[src/rtl/stop_watch_ctrl_pkg.sv]
// Shared types and constants for the stopwatch controller.
// The optional lap feature is enabled with STOP_WATCH_CTRL_LAP_EN.
package stop_watch_pkg;

    typedef enum logic [1:0] {
        IDLE  = 2'd0,
        RUN   = 2'd1,
        PAUSE = 2'd2,
        DONE  = 2'd3
    } state_t;

    localparam logic [3:0] BCD_MAX = 4'd9;

endpackage

[src/rtl/stop_watch_ctrl_if.sv]
// Controller <-> stopwatch datapath / display mux signal bundle.
// Lap outputs are tied to zero unless STOP_WATCH_CTRL_LAP_EN is defined.
interface stop_watch_ctrl_if;
    logic [3:0] d2, d1, d0;
    logic       go;
    logic       clr;
    logic [3:0] lap_d2, lap_d1, lap_d0;
    logic       lap_valid;
    logic [1:0] state;

    modport master (
        input  d2, d1, d0,
        output go, clr, lap_d2, lap_d1, lap_d0, lap_valid, state
    );

    modport slave (
        output d2, d1, d0,
        input  go, clr, lap_d2, lap_d1, lap_d0, lap_valid, state
    );
endinterface

[src/rtl/stop_watch_ctrl_btn_debounce.sv]
// Button conditioner: 2-FF synchronizer, stability counter and rising-edge pulse.
// Used for every button of the stopwatch controller (lap only with STOP_WATCH_CTRL_LAP_EN).
module btn_debounce #(
    parameter int unsigned DB_TICKS = 500000
) (
    input  logic clk,
    input  logic reset,
    input  logic btn_raw,
    output logic level,
    output logic rise_p
);
    localparam int unsigned CW = (DB_TICKS > 2) ? $clog2(DB_TICKS) : 1;
    localparam logic [CW-1:0] LAST = CW'(DB_TICKS - 1);

    logic          sync1, sync2;
    logic [CW-1:0] cnt;

    // cnt is the run length of synchronized samples that disagree with level
    always_ff @(posedge clk or posedge reset) begin
        if (reset) begin
            sync1  <= 1'b0;
            sync2  <= 1'b0;
            level  <= 1'b0;
            rise_p <= 1'b0;
            cnt    <= '0;
        end else begin
            sync1  <= btn_raw;
            sync2  <= sync1;
            rise_p <= 1'b0;
            if (sync2 == level) begin
                cnt <= '0;
            end else if (cnt == LAST) begin
                level  <= sync2;
                rise_p <= sync2;
                cnt    <= '0;
            end else begin
                cnt <= cnt + CW'(1);
            end
        end
    end
endmodule

[src/rtl/stop_watch_ctrl.sv]
// Stopwatch control FSM: debounced buttons drive go/clr, auto-stop at 999, lap capture.
// Lap logic is built only when STOP_WATCH_CTRL_LAP_EN is defined.
module stop_watch_ctrl
    import stop_watch_pkg::*;
#(
    parameter int unsigned DB_TICKS = 500000,
    parameter bit          MAX_STOP = 1'b1
) (
    input  logic              clk,
    input  logic              reset,
    input  logic              btn_go,
    input  logic              btn_clr,
    input  logic              btn_lap,
    stop_watch_ctrl_if.master dp
);
    state_t state_q, state_d;
    logic   go_q, clr_q;
    logic   go_p, clr_p;
    logic   unused_go_level, unused_clr_level;
    logic   at_max;

    btn_debounce #(.DB_TICKS(DB_TICKS)) u_db_go (
        .clk(clk), .reset(reset), .btn_raw(btn_go),
        .level(unused_go_level), .rise_p(go_p)
    );

    btn_debounce #(.DB_TICKS(DB_TICKS)) u_db_clr (
        .clk(clk), .reset(reset), .btn_raw(btn_clr),
        .level(unused_clr_level), .rise_p(clr_p)
    );

    assign at_max = (dp.d2 == BCD_MAX) && (dp.d1 == BCD_MAX) && (dp.d0 == BCD_MAX);

    // clear dominates; in RUN a start/stop press outranks the 999 auto-stop
    always_comb begin
        state_d = state_q;
        if (clr_p) begin
            state_d = IDLE;
        end else begin
            case (state_q)
                IDLE:    if (go_p) state_d = RUN;
                RUN:     if (go_p) state_d = PAUSE;
                         else if (MAX_STOP && at_max) state_d = DONE;
                PAUSE:   if (go_p) state_d = RUN;
                default: state_d = state_q;
            endcase
        end
    end

    always_ff @(posedge clk or posedge reset) begin
        if (reset) begin
            state_q <= IDLE;
            go_q    <= 1'b0;
            clr_q   <= 1'b0;
        end else begin
            state_q <= state_d;
            go_q    <= (state_d == RUN);
            clr_q   <= clr_p;
        end
    end

    assign dp.state = state_q;
    assign dp.go    = go_q;
    assign dp.clr   = clr_q;

`ifdef STOP_WATCH_CTRL_LAP_EN
    logic       lap_p;
    logic       unused_lap_level;
    logic [3:0] lap2_q, lap1_q, lap0_q;
    logic       lap_valid_q;

    btn_debounce #(.DB_TICKS(DB_TICKS)) u_db_lap (
        .clk(clk), .reset(reset), .btn_raw(btn_lap),
        .level(unused_lap_level), .rise_p(lap_p)
    );

    always_ff @(posedge clk or posedge reset) begin
        if (reset) begin
            lap2_q      <= '0;
            lap1_q      <= '0;
            lap0_q      <= '0;
            lap_valid_q <= 1'b0;
        end else if (clr_p) begin
            lap2_q      <= '0;
            lap1_q      <= '0;
            lap0_q      <= '0;
            lap_valid_q <= 1'b0;
        end else if (lap_p && (state_q == RUN || state_q == PAUSE)) begin
            lap2_q      <= dp.d2;
            lap1_q      <= dp.d1;
            lap0_q      <= dp.d0;
            lap_valid_q <= 1'b1;
        end
    end

    assign dp.lap_d2    = lap2_q;
    assign dp.lap_d1    = lap1_q;
    assign dp.lap_d0    = lap0_q;
    assign dp.lap_valid = lap_valid_q;
`else
    logic unused_btn_lap;
    assign unused_btn_lap = btn_lap;

    assign dp.lap_d2    = '0;
    assign dp.lap_d1    = '0;
    assign dp.lap_d0    = '0;
    assign dp.lap_valid = 1'b0;
`endif
endmodule

[src/flat_wrapper.sv]
// flat-port wrapper written by rule: the top's interface ports become plain ports
module stop_watch_ctrl_flat import stop_watch_pkg::*;
#(
    parameter int unsigned DB_TICKS = 500000,
    parameter bit          MAX_STOP = 1'b1
)
  (clk, reset, btn_go, btn_clr, btn_lap, dp_d2, dp_d1, dp_d0, dp_go, dp_clr, dp_lap_d2, dp_lap_d1, dp_lap_d0, dp_lap_valid, dp_state);
  stop_watch_ctrl_if dp_i ();
  input  logic clk;
  input  logic reset;
  input  logic btn_go;
  input  logic btn_clr;
  input  logic btn_lap;
  input wire logic [$bits(dp_i.d2)-1:0] dp_d2;
  input wire logic [$bits(dp_i.d1)-1:0] dp_d1;
  input wire logic [$bits(dp_i.d0)-1:0] dp_d0;
  output wire logic [$bits(dp_i.go)-1:0] dp_go;
  output wire logic [$bits(dp_i.clr)-1:0] dp_clr;
  output wire logic [$bits(dp_i.lap_d2)-1:0] dp_lap_d2;
  output wire logic [$bits(dp_i.lap_d1)-1:0] dp_lap_d1;
  output wire logic [$bits(dp_i.lap_d0)-1:0] dp_lap_d0;
  output wire logic [$bits(dp_i.lap_valid)-1:0] dp_lap_valid;
  output wire logic [$bits(dp_i.state)-1:0] dp_state;
  assign dp_i.d2 = dp_d2;
  assign dp_i.d1 = dp_d1;
  assign dp_i.d0 = dp_d0;
  assign dp_go = dp_i.go;
  assign dp_clr = dp_i.clr;
  assign dp_lap_d2 = dp_i.lap_d2;
  assign dp_lap_d1 = dp_i.lap_d1;
  assign dp_lap_d0 = dp_i.lap_d0;
  assign dp_lap_valid = dp_i.lap_valid;
  assign dp_state = dp_i.state;
  stop_watch_ctrl #(.DB_TICKS(DB_TICKS), .MAX_STOP(MAX_STOP)) u_core (.clk(clk), .reset(reset), .btn_go(btn_go), .btn_clr(btn_clr), .btn_lap(btn_lap), .dp(dp_i));
endmodule
[config.mk]
export PLATFORM = asap7
export DESIGN_NAME = stop_watch_ctrl_flat
export DESIGN_NICKNAME = d
export VERILOG_FILES = /design/src/rtl/stop_watch_ctrl_pkg.sv /design/src/rtl/stop_watch_ctrl_if.sv /design/src/rtl/stop_watch_ctrl_btn_debounce.sv /design/src/rtl/stop_watch_ctrl.sv /design/src/flat_wrapper.sv
export SDC_FILE = /design/constraint.sdc
export NUM_CORES = 1
export LEC_CHECK = 0
export BUFFER_PORTS_ARGS = -buffer_cell BUFx4_ASAP7_75t_R
export CORE_MARGIN = 1
export CORE_UTILIZATION = 40
export CORNER = BC
export CTS_BUF_LIST = BUFx8_ASAP7_75t_R
export CTS_CLUSTER_SIZE = 14
export DETAILED_ROUTE_END_ITERATION = 7
export GPL_TIMING_DRIVEN = 0
export REMOVE_ABC_BUFFERS = 1
export SYNTH_ARGS = -nofsm -noshare
export SYNTH_HDL_FRONTEND = slang
export SYNTH_SLANG_ARGS = --single-unit
export TNS_END_PERCENT = 30
[constraint.sdc]
# times in ps, capacitances in fF
create_clock -name clk -period 550 [get_ports clk]
set_clock_uncertainty 10 [all_clocks]
set_input_delay 55 -clock clk [delete_from_list [all_inputs] [get_ports clk]]
set_output_delay 55 -clock clk [all_outputs]
set_load 5 [all_outputs]
==> flow_summary.json <==
{
  "outcome": "finished clean",
  "cp-end-kind": "register",
  "gp_congestion": 0.516,
  "cp_cell_sequence": "OR5x1, OR4x1, OAI21x1, AND3x2",
  "io_buffers": 19,
  "core_area_um2": 95.0,
  "root_buffer": "BUFx8",
  "whs_path_depth": 1,
  "cp_max_fo": 15,
  "nets": 342,
  "max_stage_delay_ps": 69,
  "grt_max_degree": 23,
  "tightest_slew_ps": 130,
  "crit_slowest_cell": "OR4x1",
  "synth_seq_cells": 50,
  "ys_seq_area_frac": 0.491,
  "netlist_instances": 258,
  "ir_drop_mv": 1.81,
  "first_pass_iters": 2,
  "clock-sinks": 50,
  "r2r_slack_ps": 299,
  "worst-path-buf-inv": 0,
  "yosys.area_share.xor_xnor": 0.0253,
  "diodes": 0,
  "die_h_um": 11.8,
  "tns_ps": 0,
  "yosysTopAreaCell": "DFFASRHQNx1",
  "crit_family": "simple AND/OR/NAND/NOR gates",
  "hold_buffers": 0,
  "cap_violations": 0,
  "die_area_um2": 140,
  "clk_latency_ps": 37,
  "relSlewSlack": 0.595,
  "ant_nets": 0,
  "rows": 36,
  "synth_cell_types": 33,
  "slew_viol_final": 0,
  "vias": 2413,
  "synthFlopType": "DFFASRHQNx1",
  "synth-simple-area-share": 0.289,
  "hp-class": "primary input to register",
  "drt-total-wl_um": 615,
  "path_clk_slew_ps": 14,
  "layout-drive-gt1-share": 0.209,
  "viasPerCell": 6.06,
  "synth_comb_area_leader": "simple AND/OR/NAND/NOR gates",
  "async_reset_ff_frac": 1.00,
  "worstPathRequired_ps": 564,
  "rsz0062_at_grt": "no",
  "stdcell_count": 398,
  "cts_resized": 0,
  "start_util": 0.406,
  "dp_cells": 390,
  "finalSetupViolCount": 0,
  "finalCritPeriodShare": 0.457,
  "wl_per_cell_um": 1.55,
  "r2r_cells": 4,
  "syn2layout_area_growth_pct": 16.3,
  "cts_setup_buffers": 0,
  "dp_hpwl_um": 456,
  "htreeDepth": 2,
  "grt_pass1_vias": 2231,
  "hold-path-endpoint": "u_core.u_db_clr.sync1",
  "syn_area_per_cell_um2": 0.150,
  "leakagePower_uw": 0.0191,
  "grt_usage": 0.0569,
  "synth_compound_area_frac": 0.105,
  "hp-start": "btn_clr",
  "hold_viol_final": 0,
  "critPathArrivalTime_ps": 265,
  "worstReg2RegStart": "u_core.u_db_clr.cnt[0]",
  "path_class": "register to register",
  "reg2reg_to": "u_core.u_db_clr.cnt[18]",
  "yosys-top-cells-area": "DFFASRHQNx1 (49%), AND3x1 (5.2%), NAND2x1 (4.8%), OAI21x1 (3.6%), INVx1 (3.5%)",
  "drc": 0,
  "max-clock-path-buffers": 2,
  "drt_iter0_drc": 91,
  "synth_top_area_share": 0.491,
  "fp.dieW_um": 11.8,
  "pin_count": 34,
  "cts_tree": "done",
  "synthesis.area_um2": 38.6,
  "synthAdderAreaFrac": 0,
  "cts_buffers": 5,
  "clock.fmax_mhz": 3980,
  "powerDensity_nw_per_um2": 4500,
  "yosysWarnings": 1,
  "grt_pass1_wl_um": 1040,
  "grt_overflow": 0,
  "period_needed_ps": 251,
  "start_kind": "register"
}
==> layer usage <==
| layer | vias to the layer above | track usage | wire length [um] |
|---|---|---|---|
| M1 | 947 | - | - |
| M2 | 1345 | 0.140 | 259 |
| M3 | 109 | 0.108 | 290 |
| M4 | 12 | 0.0154 | 49 |
| M5 | 0 | 0.0178 | 15 |
| M6 | 0 | 0 | 0 |
| M7 | - | 0 | 0 |
==> cells in the mapped netlist, types with 5 or more instances <==
master / instances
DFFASRHQNx1: 50
INVx1: 31
XOR2x2: 5
NAND2x1: 21
AND2x2: 6
NOR2x1: 5
OAI21x1: 12
OR4x1: 12
OR2x2: 7
OR5x1: 8
OA211x2: 7
AND3x1: 23
AND4x1: 7
BUFx2: 17
OR3x1: 14
==> placed cells by master (no fill, tap or decap), drive strengths merged <==
| cell | synthesis | layout |
|---|---|---|
| OA21 | 2 | 2 |
| AND4 | 7 | 7 |
| AOI21 | 2 | 2 |
| OAI21 | 12 | 12 |
| AO31 | 3 | 3 |
| OA31 | 2 | 2 |
| OR3 | 16 | 16 |
| NOR2 | 5 | 5 |
| BUF | 22 | 27 |
| AND5 | 3 | 3 |
| NOR3 | 3 | 3 |
| OA211 | 7 | 7 |
| OR4 | 13 | 13 |
| AND3 | 25 | 25 |
| TIEHI | 1 | 50 |
| DFFASRHQN | 50 | 50 |
| TIELO | 1 | 13 |
| NAND2 | 21 | 21 |
| AND2 | 7 | 7 |
| OR2 | 8 | 8 |
| XOR2 | 5 | 5 |
| INV | 31 | 33 |
| AO21 | 3 | 3 |
| OR5 | 8 | 8 |
| XNOR2 | 1 | 1 |
==> worst max path at each step <==
stage,from,endpoint,cells after the start
floorplan,u_core.u_db_clr.cnt[0],u_core.u_db_clr.cnt[18],4
global placement,u_core.u_db_clr.cnt[0],u_core.u_db_clr.cnt[15],4
detailed placement,u_core.u_db_clr.cnt[0],u_core.u_db_clr.cnt[18],4
CTS,u_core.u_db_clr.cnt[0],u_core.u_db_clr.cnt[16],4
global route,u_core.u_db_clr.cnt[0],u_core.u_db_clr.cnt[18],4
finish,u_core.u_db_clr.cnt[0],u_core.u_db_clr.cnt[18],4
==> logic make-up after synthesis <==
group / after synthesis
other cells: 2
flops: 50
compound gates: 31
xor+xnor: 6
buf+inv: 53
simple gates: 116
==> area by class of cell <==
class | count | area, um^2
clock inverters | 2 | 0.146
fillers | 494 | 50.1
inverters | 31 | 1.36
tie cells | 63 | 2.76
well taps | 72 | 2.10
clock buffers | 6 | 1.05
flip-flops and latches | 50 | 19.0
multi-input cells | 153 | 16.2
repair buffers | 21 | 2.35
==> worst register-to-register path, stage by stage (launching register included) <==
cell,delay (ps)
DFFASRHQNx1,55
OR5x1,59
OR4x1,70
OAI21x1,23
AND3x2,22
==> report_power, final <==
part	total, uW	internal, uW	switching, uW
clock	97.3	51.3	45.9
sequential	83.3	80.9	2.40
combinational	21.5	8.08	13.4
==> metrics by stage <==
| step | total power (uW) | util | instance area (um^2) | hold slack, ps | setup slack, ps |
|---|---|---|---|---|---|
| after global placement | 105 | 0.455 | 43.3 | 21.3 | 304 |
| final | 202 | 0.472 | 44.9 | 10.6 | 299 |
| after global routing | 209 | 0.472 | 44.9 | 8.63 | 290 |
| after CTS | 204 | 0.472 | 44.9 | 10.1 | 301 |
| after detailed placement | 107 | 0.460 | 43.7 | 21.5 | 303 |
| after floorplan | 100 | - | 39.2 | 20.8 | 320 |
No activity file was read; power rests on OpenSTA's default activity.
